[src/rtl/keyboard_scan.sv]
// 4x4 matrix keypad scanner: walks an active-low column, debounces the first
// low row it sees, latches one key code and exposes key/status registers.
module keyboard_scan #(
  parameter int SCAN_DIV     = 50000,
  parameter int DEBOUNCE_CNT = 4
) (
  input  logic        clock,
  input  logic        reset,
  input  logic [3:0]  row_in,
  output logic [3:0]  col_out,
  input  logic        kb_cs,
  input  logic        kb_read,
  input  logic [1:0]  kb_addr,
  output logic [15:0] kb_rdata
);

  localparam int DIV_W = $clog2(SCAN_DIV + 1);
  // One spare bit so the incremented count can always hold DEBOUNCE_CNT.
  localparam int CNT_W = $clog2(DEBOUNCE_CNT + 2);

  localparam logic [1:0] ST_SCAN     = 2'd0;
  localparam logic [1:0] ST_DEBOUNCE = 2'd1;
  localparam logic [1:0] ST_HOLD     = 2'd2;

  logic [DIV_W-1:0] div_q, div_d;
  logic [1:0]       col_q, col_d;
  logic [1:0]       state_q, state_d;
  logic [CNT_W-1:0] cnt_q, cnt_d;
  logic [1:0]       row_q, row_d;
  logic [3:0]       key_q, key_d;
  logic             valid_q, valid_d;
  logic             overrun_q, overrun_d;

  logic             tick;
  logic             commit;
  logic             rd_key;
  logic             any_low;
  logic             row_hit;
  logic [1:0]       first_row;
  logic [CNT_W-1:0] cnt_inc;

  assign tick    = (div_q == DIV_W'(SCAN_DIV - 1));
  assign any_low = ~&row_in;
  assign row_hit = ~row_in[row_q];
  assign cnt_inc = cnt_q + CNT_W'(1);
  assign rd_key  = kb_cs & kb_read & (kb_addr == 2'd0);
  assign col_out = ~(4'b0001 << col_q);

  always_comb begin
    first_row = 2'd0;
    for (int i = 3; i >= 0; i--) begin
      if (!row_in[i]) first_row = i[1:0];
    end
  end

  always_comb begin
    div_d   = tick ? '0 : div_q + DIV_W'(1);
    col_d   = col_q;
    state_d = state_q;
    cnt_d   = cnt_q;
    row_d   = row_q;
    commit  = 1'b0;
    if (tick) begin
      case (state_q)
        ST_SCAN: begin
          if (any_low) begin
            row_d   = first_row;
            cnt_d   = CNT_W'(1);
            state_d = ST_DEBOUNCE;
          end else begin
            col_d = col_q + 2'd1;
          end
        end
        ST_DEBOUNCE: begin
          if (row_hit) begin
            if (cnt_inc >= CNT_W'(DEBOUNCE_CNT)) begin
              commit  = 1'b1;
              state_d = ST_HOLD;
              cnt_d   = '0;
            end else begin
              cnt_d = cnt_inc;
            end
          end else begin
            state_d = ST_SCAN;
            col_d   = col_q + 2'd1;
          end
        end
        ST_HOLD: begin
          // Release needs the same run of stable samples as a press.
          if (!row_hit) begin
            if (cnt_inc >= CNT_W'(DEBOUNCE_CNT)) begin
              state_d = ST_SCAN;
              cnt_d   = '0;
              col_d   = col_q + 2'd1;
            end else begin
              cnt_d = cnt_inc;
            end
          end else begin
            cnt_d = '0;
          end
        end
        default: state_d = ST_SCAN;
      endcase
    end
  end

  // A commit on the same edge as a key read wins; the old key counts as consumed.
  always_comb begin
    key_d     = key_q;
    valid_d   = valid_q;
    overrun_d = overrun_q;
    if (commit) begin
      key_d     = {row_q, col_q};
      valid_d   = 1'b1;
      overrun_d = valid_q & ~rd_key;
    end else if (rd_key) begin
      valid_d   = 1'b0;
      overrun_d = 1'b0;
    end
  end

  always_comb begin
    kb_rdata = 16'h0000;
    if (kb_cs && kb_read) begin
      case (kb_addr)
        2'd0:    kb_rdata = {12'h000, key_q};
        2'd2:    kb_rdata = {14'h0000, overrun_q, valid_q};
        default: kb_rdata = 16'h0000;
      endcase
    end
  end

  always_ff @(posedge clock or negedge reset) begin
    if (!reset) begin
      div_q     <= '0;
      col_q     <= 2'd0;
      state_q   <= ST_SCAN;
      cnt_q     <= '0;
      row_q     <= 2'd0;
      key_q     <= 4'h0;
      valid_q   <= 1'b0;
      overrun_q <= 1'b0;
    end else begin
      div_q     <= div_d;
      col_q     <= col_d;
      state_q   <= state_d;
      cnt_q     <= cnt_d;
      row_q     <= row_d;
      key_q     <= key_d;
      valid_q   <= valid_d;
      overrun_q <= overrun_d;
    end
  end

endmodule
[config.mk]
export PLATFORM = asap7
export DESIGN_NAME = keyboard_scan
export DESIGN_NICKNAME = d
export VERILOG_FILES = /design/src/rtl/keyboard_scan.sv
export SDC_FILE = /design/constraint.sdc
export NUM_CORES = 1
export LEC_CHECK = 0
export ABC_CLOCK_PERIOD_IN_PS = 465
export BUFFER_PORTS_ARGS = -buffer_cell BUFx2_ASAP7_75t_R
export CORE_UTILIZATION = 35
export CORNER = BC
export DETAILED_ROUTE_END_ITERATION = 10
export PLACE_DENSITY = 0.54
export SYNTH_ARGS = -nofsm -noshare
export SYNTH_HDL_FRONTEND = slang
export SYNTH_SLANG_ARGS = --single-unit
[constraint.sdc]
# times in ps, capacitances in fF
create_clock -name clock -period 465 [get_ports clock]
set_input_delay 46.5 -clock clock [delete_from_list [all_inputs] [get_ports clock]]
set_output_delay 46.5 -clock clock [all_outputs]
set_load 0.5 [all_outputs]
==> run_results.csv, run 1 <==
group,metric,value,unit
final_layout,design_area,32.8,um^2
final_layout,nets,257,
die,die_h,11.0,um
worst_setup_path,critPathCaptureType,"register",
routing,drt_wl_total,499,um
pwr,p_switching,0.0459,mW
sta,finalCritPeriodShare,53.0,%
final_layout,area_growth,15.2,%
worst_setup_path,slowest_delay,58,ps
cts,cts_resized,0,
pwr,power.leakage,15.9,nW
global_routing,gr-total-overflow,0,
placed_design,dp_hpwl,391,um
worst_setup_path,criticalPathCategory,"reg -> reg",
pwr,power.share.sequential,44.0,%
die,io_pins,30,
cts,cts_buffer_depth,2,
routing,post_drt_wl_per_cell,1.59,um
routing,drtAntennaViolNets,0,
run,cap_violations,0,
sta,slew_violations,0,
yosys,synth_cell_types,36,
die,core-area,79.9,um^2
run_status,status,"finished clean",
worst_setup_path,reg2reg_from,"div_q[0]",
worst_setup_path,worst_ep_required_time,490,ps
sta,setup_viol,0,
die,die_area,121,um^2
yosys,syn_area,28.5,um^2
final_layout,fillers,405,
cts,clkLatencyLatePin,38,ps
cts,cts_tree,"built",
yosys,netlist_top_cells_count,"DFFASRHQNx1 (30), INVx1 (20), BUFx2 (15), NAND2x1 (15), AND2x2 (11)",
yosys,ys_warn_count,1,
final_layout,diodes,0,
global_routing,track_usage,5.27,%
yosys,async_reset_ff_share,100,%
cts,cts_buffers,5,
yosys,ys_ff_latch,30,
die,die_w,11.0,um
placed_design,dpl_cell_area,32.1,um^2
cts,clk_pin_slew,23,ps
yosys,synth_area_leaders,"DFFASRHQNx1 (40%), NAND2x1 (4.6%), BUFx2 (3.8%)",
routing,vias,1890,
hold_path,hold_path.class,"in -> async",
worst_setup_path,path_max_fanout,9,
yosys,syn_area_per_cell,0.142,um^2
sta,tns,0,ps
cts,ctsRootBufferMaster,"BUFx2",
yosys,synth_most_common_cell,"DFFASRHQNx1",
sta,hold_viol_final,0,
routing,drtIter0Drc,16,
pwr,pwr-share-clk,45.5,%
die,num_rows,33,
routing,firstDrtPassIters,2,
yosys,synth_top_area_share,39.9,%
worst_setup_path,cp-start-kind,"register",
global_routing,grt_max_degree,31,
worst_setup_path,worstPathBufferInverterCount,0,
worst_setup_path,cp.arrival,271,ps
pwr,comb_power_share,10.5,%
cts,hold_buffers,0,
yosys,yosys.area.top_type,"DFFASRHQNx1",
cts,clock_sinks,30,
cts,cts_setup_buffers,0,
worst_setup_path,path_common_cell,"OR5x1",
pwr,power.internal,0.0915,mW
die,start_util,35.7,%
pwr,ir_drop,1.18,mV
pwr,pwr_density_cell,4190,mW/mm^2
worst_setup_path,crit_slowest_cell,"DFFASRHQNx1",
placed_design,place.gp.congestion,0.551,
yosys,synthesis.instances,200,
sta,finClkSkew,3.48,ps
sta,maxSlewHeadroom,69.2,%
global_routing,grt_pass1_vias,1865,
final_layout,post-route-util,41.1,%
worst_setup_path,r2r_setup_slack,219,ps
pwr,sw_frac_of_total,33.4,%
placed_design,io_buffers,17,
routing,drc,0,
sta,min_period,246,ps
yosys,seq_area_frac_synth,39.9,%
worst_setup_path,cp_cell_sequence,"OR4x2 -> OR4x1 -> OR5x1 -> OR5x1 -> AOI21x1",
sta,max_freq,4060,MHz
global_routing,grt_pass1_wl,828,um
final_layout,layout-drive-gt1-share,27.8,%
sta,rsz0062_at_grt,"false",
worst_setup_path,cp_top_family,"simple AND/OR/NAND/NOR gates",
worst_setup_path,startpoint,"div_q[0]",
sta,tightestPinTransition,98.7,ps
cts,htreeDepth,2,
yosys,synthFlopType,"DFFASRHQNx1",
routing,vias_per_cell,6.02,
## metrics by stage
step / std cells / hold WS [ps] / setup slack [ps] / power, mW
2_1_floorplan: 240 / 29.6 / 236 / 0.0739
3_3_place_gp: 306 / 41.5 / 224 / 0.0769
3_5_place_dp: 306 / 41.6 / 222 / 0.0769
4_1_cts: 314 / 21.2 / 218 / 0.139
5_1_grt: 314 / 18.9 / 212 / 0.143
6_report: 314 / 19.7 / 219 / 0.137
## path summary, 6_finish.rpt
check,cells past startpoint,to
max,5,key_q[3]
min,1,row_q[0]
max reg2reg,5,key_q[3]
min reg2reg,1,key_q[2]
max in group asynchronous,1,div_q[12]
min in group clock,3,row_q[0]
## logic make-up after synthesis
group	Yosys count	share of synthesized area [%]
xor gates and xnor gates	10	5.68
and+or+nand+nor	82	27.7
other	2	0.307
DFF	30	39.9
AOI/OAI and AO/OA	39	18.9
buffers and inverters	37	7.52
## cells in the final DEF (no fill, tap or decap), types with 3 or more instances in the layout
cell type	netlist	routed
OR3x1	8	8
TIELOx1	1	12
BUFx2	15	22
OR4x1	9	9
AND5x1	5	5
AND2x2	11	11
OAI21x1	8	8
XNOR2x2	6	6
OA211x2	3	3
OA21x2	5	5
DFFASRHQNx1	30	30
NOR2x1	8	8
INVx1	20	20
OR5x1	5	5
AOI21x1	3	3
XOR2x2	3	3
OA31x2	3	3
TIEHIx1	1	30
OR2x2	5	5
AND3x1	7	7
NAND2x1	15	15
AO21x1	5	5
AND4x1	4	4
AOI211x1	3	3
## metal layers
metal  routed length (um)  vias to the layer above  GRT usage [%]
M1                      -                      746              -
M2                    196                     1042           11.4
M3                    252                       80           10.9
M4                     33                       22           1.77
M5                     17                        0           1.64
M6                      0                        0              0
M7                      0                        -              0
## worst reg2reg max path, stage delays in order (launching register included)
cell and delay, ps:
DFFASRHQNx1 58, OR4x2 43, OR4x1 28, OR5x1 50, OR5x1 43, AOI21x1 11
## registers in the layout, indices dropped and copies added, names as in the netlist
name,flops
key_q,4
state_q,2
col_q,2
valid_q,1
row_q,2
cnt_q,2
div_q,16
overrun_q,1
## cell type report
type / count / area (um^2) / area share, %
well taps: 66 / 1.92 / 5.86
multi-input cells: 131 / 14.9 / 45.4
clock buffers: 6 / 0.539 / 1.64
repair buffers: 17 / 1.24 / 3.78
clock inverters: 2 / 0.146 / 0.444
flip-flops and latches: 30 / 11.4 / 34.7
inverters: 20 / 0.875 / 2.67
tie cells: 42 / 1.84 / 5.60
## power by group through the flow
stage	Combinational (mW)	Sequential, mW	Clock, mW
2_1_floorplan	0.0114	0.0625	0
3_3_place_gp	0.0144	0.0625	0
3_5_place_dp	0.0144	0.0625	0
4_1_cts	0.0144	0.0605	0.0642
5_1_grt	0.0156	0.0605	0.0666
6_report	0.0145	0.0605	0.0625
Power figures use the tool's default switching activity.
==> run 2: changes to the inputs <==
Settings changed: ABC_CLOCK_PERIOD_IN_PS 465 to 210, PLACE_DENSITY 0.54 to 0.56.
Clock period 465 ps to 210 ps, I/O delays scaled along.
==> run_results.csv, run 2 (synthesis results as in run 1) <==
group,metric,value,unit
run_status,status,"finished clean",
final_layout,layout_common_cells,"DFFASRHQNx1 (30), TIEHIx1 (30), BUFx3 (29), BUFx2 (23), INVx1 (20)",
worst_setup_path,r2r_setup_slack,0.8,ps
die,die_h,11.0,um
final_layout,area_growth,24.7,%
worst_setup_path,path_common_cell,"OR5x1",
die,start_util,35.7,%
worst_setup_path,ff2ff_path_depth,5,
routing,drtAntennaViolNets,0,
pwr,pwr_density_cell,8390,mW/mm^2
worst_setup_path,cp_cell_sequence,"OR4x2 -> OR4x1 -> OR5x1 -> OR5x1 -> AOI21x1",
run,cap_violations,0,
cts,cts_buffer_depth,2,
placed_design,dp_cells,335,
cts,clkLatencyLatePin,37,ps
sta,finClkSkew,2.87,ps
cts,clk_pin_slew,22,ps
sta,rsz0062_at_grt,"true",
sta,hold_viol_final,0,
final_layout,largestRegisters,"div_q (16), key_q (4)",
hold_path,hold_path.class,"in -> async",
routing,drtIter0Drc,54,
final_layout,largest_register_ffs,16,
sta,max_freq,4780,MHz
cts,ctsRootBufferMaster,"BUFx2",
cts,clock_sinks,30,
routing,drc,0,
global_routing,grt_pass1_vias,1927,
worst_setup_path,slowest_delay,45,ps
worst_setup_path,cp.arrival,233,ps
worst_setup_path,critPathCaptureType,"register",
sta,finalCritPeriodShare,99.6,%
die,die_area,121,um^2
final_layout,post-route-util,44.5,%
worst_setup_path,worst_ep_required_time,234,ps
die,die_w,11.0,um
worst_setup_path,path_max_fanout,5,
die,core-area,79.9,um^2
routing,firstDrtPassIters,3,
routing,vias,2060,
pwr,ir_drop,3.13,mV
sta,tns,0,ps
routing,vias_per_cell,5.99,
cts,cts_buffers,5,
final_layout,nets,288,
placed_design,io_buffers,17,
global_routing,track_usage,5.53,%
final_layout,fillers,409,
sta,tightestPinTransition,101,ps
worst_setup_path,reg2reg_from,"div_q[3]",
worst_setup_path,criticalPathCategory,"reg -> reg",
die,io_pins,30,
sta,setup_viol,0,
global_routing,grt_pass1_wl,859,um
final_layout,fin_cells,344,
final_layout,diodes,0,
placed_design,dp_hpwl,424,um
routing,drt_wl_total,538,um
sta,min_period,209,ps
worst_setup_path,r2r_end,"key_q[2]",
cts,htreeDepth,2,
sta,maxSlewHeadroom,68.3,%
final_layout,top_register,"div_q",
pwr,power.leakage,20.4,nW
routing,post_drt_wl_per_cell,1.56,um
placed_design,place.gp.congestion,0.574,
sta,whs,7.94,ps
global_routing,grt_max_degree,31,
die,num_rows,33,
cts,cts_tree,"built",
worst_setup_path,cp-start-kind,"register",
final_layout,layout-drive-gt1-share,36.3,%
sta,slew_violations,0,
worst_setup_path,crit_slowest_cell,"DFFASRHQNx1",
global_routing,gr-total-overflow,0,
==> run 2: worst max-delay path by stage <==
stage	startpoint	endpoint	slack, ps	cells past startpoint
after detailed placement	div_q[3]	key_q[3]	2	5
final	div_q[3]	key_q[2]	0.8	5
after CTS	div_q[3]	key_q[3]	1	5
after floorplan	div_q[0]	key_q[2]	-17	6
after global routing	div_q[3]	key_q[3]	-2	5
after global placement	div_q[3]	key_q[3]	3	5
==> run 2: report_power, final <==
part           switching (mW)  internal (mW)  leakage [nW]  total (mW)
clock network          0.0749         0.0559         0.419       0.131
registers            0.000601          0.133          3.21       0.134
logic                  0.0215         0.0117          16.8      0.0332
==> run 2: metrics by stage <==
stage	area (um^2)	power [mW]	worst slack [ps]
5_1_grt	35.5	0.310	-2.33
2_1_floorplan	30.3	0.164	-17.5
3_5_place_dp	34.7	0.171	1.85
3_3_place_gp	34.7	0.171	3.01
4_1_cts	35.5	0.300	1.20
6_report	35.5	0.298	0.827
==> run 2: final cells by class <==
cell class                      count  area [um^2]  area share, %
Inverter                           20        0.875           2.46
Multi-Input combinational cell    131         14.9           42.0
Timing Repair Buffer               48         3.99           11.2
Tie cell                           42         1.84           5.17
Sequential cell                    30         11.4           32.0
Tap cell                           66         1.92           5.42
Clock inverter                      1       0.0729          0.205
Clock buffer                        6        0.539           1.52
==> run 2: what timing repair did <==
action / 4_1_cts / 5_1_grt
hold buffers: 1 / 0
setup buffers: 1 / 0
pin swaps: 4 / 2
gates resized for setup: 0 / 1
setup endpoints to repair: 3 / 7
hold endpoints to repair: 9 / 0
==> run 2: critical path: cells and delay by family, from the launching register on <==
family | cells | cell delay, ps
and+or+nand+nor | 4 | 141
DFF | 1 | 45
AOI/OAI and AO/OA | 1 | 10
==> run 2: per-layer routing <==
metal / global-route usage [%] / part of all wire, % / up-vias / wire, um
M5: 1.98 / 3.9 / 0 / 21
M4: 2.07 / 6.7 / 24 / 36
M2: 11.6 / 39 / 1136 / 209
M7: 0 / 0 / - / 0
M1: - / - / 807 / -
M6: 0 / 0 / 0 / 0
M3: 11.4 / 50 / 93 / 270
==> run 3: changes to the inputs <==
Settings changed: PLACE_DENSITY 0.56 to default.
==> run_results.csv, run 3 (synthesis results as in run 1) <==
group,metric,value,unit
final_layout,post-route-util,44.9,%
routing,vias,2066,
worst_setup_path,reg2reg_from,"div_q[2]",
global_routing,grt_pass1_vias,2023,
pwr,power.leakage,20.9,nW
worst_setup_path,r2r_setup_slack,1,ps
die,die_w,11.0,um
sta,finalCritPeriodShare,99.3,%
pwr,pwr_density_cell,9280,mW/mm^2
worst_setup_path,ff2ff_path_depth,5,
sta,finalWorstSetupSlack,1.40,ps
worst_setup_path,cp-start-kind,"register",
routing,drt_wl_total,523,um
sta,setup_viol,0,
sta,min_period,209,ps
routing,drtAntennaViolNets,0,
worst_setup_path,critPathCaptureType,"register",
routing,post_drt_wl_per_cell,1.51,um
hold_path,hold_path.class,"in -> async",
cts,cts_tree,"built",
die,core-area,79.9,um^2
run_status,status,"finished clean",
die,num_rows,33,
cts,ctsRootBufferMaster,"BUFx2",
die,die_area,121,um^2
final_layout,diodes,0,
sta,max_freq,4790,MHz
sta,whs,9.57,ps
pwr,ir_drop,2.97,mV
final_layout,layout_common_cells,"BUFx3 (32), DFFASRHQNx1 (30), TIEHIx1 (30), BUFx2 (24), INVx1 (20)",
final_layout,top_register,"div_q",
pwr,fin_total_pwr,0.333,mW
worst_setup_path,criticalPathCategory,"reg -> reg",
placed_design,place.gp.congestion,0.576,
final_layout,largestRegisters,"div_q (16), key_q (4)",
final_layout,layout_commonest_cell,"BUFx3",
cts,clk_pin_slew,21,ps
routing,drc,0,
worst_setup_path,cp.arrival,233,ps
sta,slew_violations,0,
cts,cts_buffers,5,
placed_design,dp_hpwl,407,um
routing,firstDrtPassIters,4,
final_layout,layout-drive-gt1-share,37.0,%
die,start_util,35.7,%
sta,finClkSkew,2.95,ps
global_routing,grt_pass1_wl,897,um
sta,rsz0062_at_grt,"true",
worst_setup_path,path_max_fanout,4,
die,io_pins,30,
global_routing,gr-total-overflow,0,
sta,tns,0,ps
routing,vias_per_cell,5.95,
placed_design,io_buffers,17,
sta,hold_viol_final,0,
sta,tightestPinTransition,98.4,ps
worst_setup_path,worst_ep_required_time,235,ps
cts,cts_buffer_depth,2,
cts,clock_sinks,30,
global_routing,grt_max_degree,31,
final_layout,area_growth,25.9,%
global_routing,track_usage,5.54,%
final_layout,largest_register_ffs,16,
cts,htreeDepth,2,
routing,drtIter0Drc,44,
worst_setup_path,r2r_end,"key_q[3]",
die,die_h,11.0,um
final_layout,nets,290,
run,cap_violations,0,
sta,maxSlewHeadroom,69.2,%
cts,clkLatencyLatePin,37,ps
placed_design,post-place-ws,1.52,ps
-- run 3: changes by cell type in the layout (fill, tap and decap cells not counted) --
cell	delta
BUFx6f	-1
BUFx3	+3
INVx3	-1
BUFx2	+1
BUFx12	+1
-- run 3: through the flow --
stage,cells,area [um^2]
after floorplan,240,30.3
after global placement,335,34.7
after detailed placement,335,34.7
after CTS,344,35.6
after global routing,347,35.9
final,347,35.9
-- run 3: critical path: stages, from the launching register on --
cell and delay [ps]:
DFFASRHQNx1 46, OR4x2 37, OR4x1 24, OR5x1 38, OR5x1 40, AOI21x1 11
-- run 3: area by class of cell --
type | count | area, um^2
fillers | 394 | 44.0
multi-input cells | 131 | 14.9
flip-flops and latches | 30 | 11.4
repair buffers | 50 | 4.11
well taps | 66 | 1.92
tie cells | 42 | 1.84
inverters | 20 | 0.875
clock buffers | 8 | 0.846
-- run 3: layer usage --
layer  track usage (%)  vias to the layer above  routed length (um)
M7                   0                        -                   0
M6                   0                        0                   0
M5                1.74                        0                  16
M4                1.87                       21                  41
M3                11.3                      100                 264
M2                12.1                     1132                 200
M1                   -                      813                   -
-- run 3: power breakdown --
part | total, mW | switching (mW) | internal [mW]
clock network | 0.166 | 0.0745 | 0.0913
logic | 0.0332 | 0.0214 | 0.0117
registers | 0.134 | 0.000603 | 0.133
total | 0.333 | 0.0965 | 0.236
-- run 3: repair_timing --
| item | 4_1_cts | 5_1_grt |
|---|---|---|
| hold buffers | 1 | 0 |
| pin swaps | 3 | 9 |
| endpoints found under the hold margin | 16 | 0 |
| setup endpoints to repair | 5 | 11 |
| setup buffers | 0 | 3 |
| resized for setup | 0 | 1 |
-- run 3: worst max-delay path by stage --
stage                        start       end  slack (ps)  cells past startpoint
after floorplan           div_q[0]  key_q[2]         -17                      6
after global placement    div_q[3]  key_q[3]           5                      5
after detailed placement  div_q[2]  key_q[2]           2                      5
after CTS                 div_q[0]  div_q[9]        0.05                      6
after global routing      div_q[2]  key_q[3]          -5                      5
final                     div_q[2]  key_q[3]           1                      5
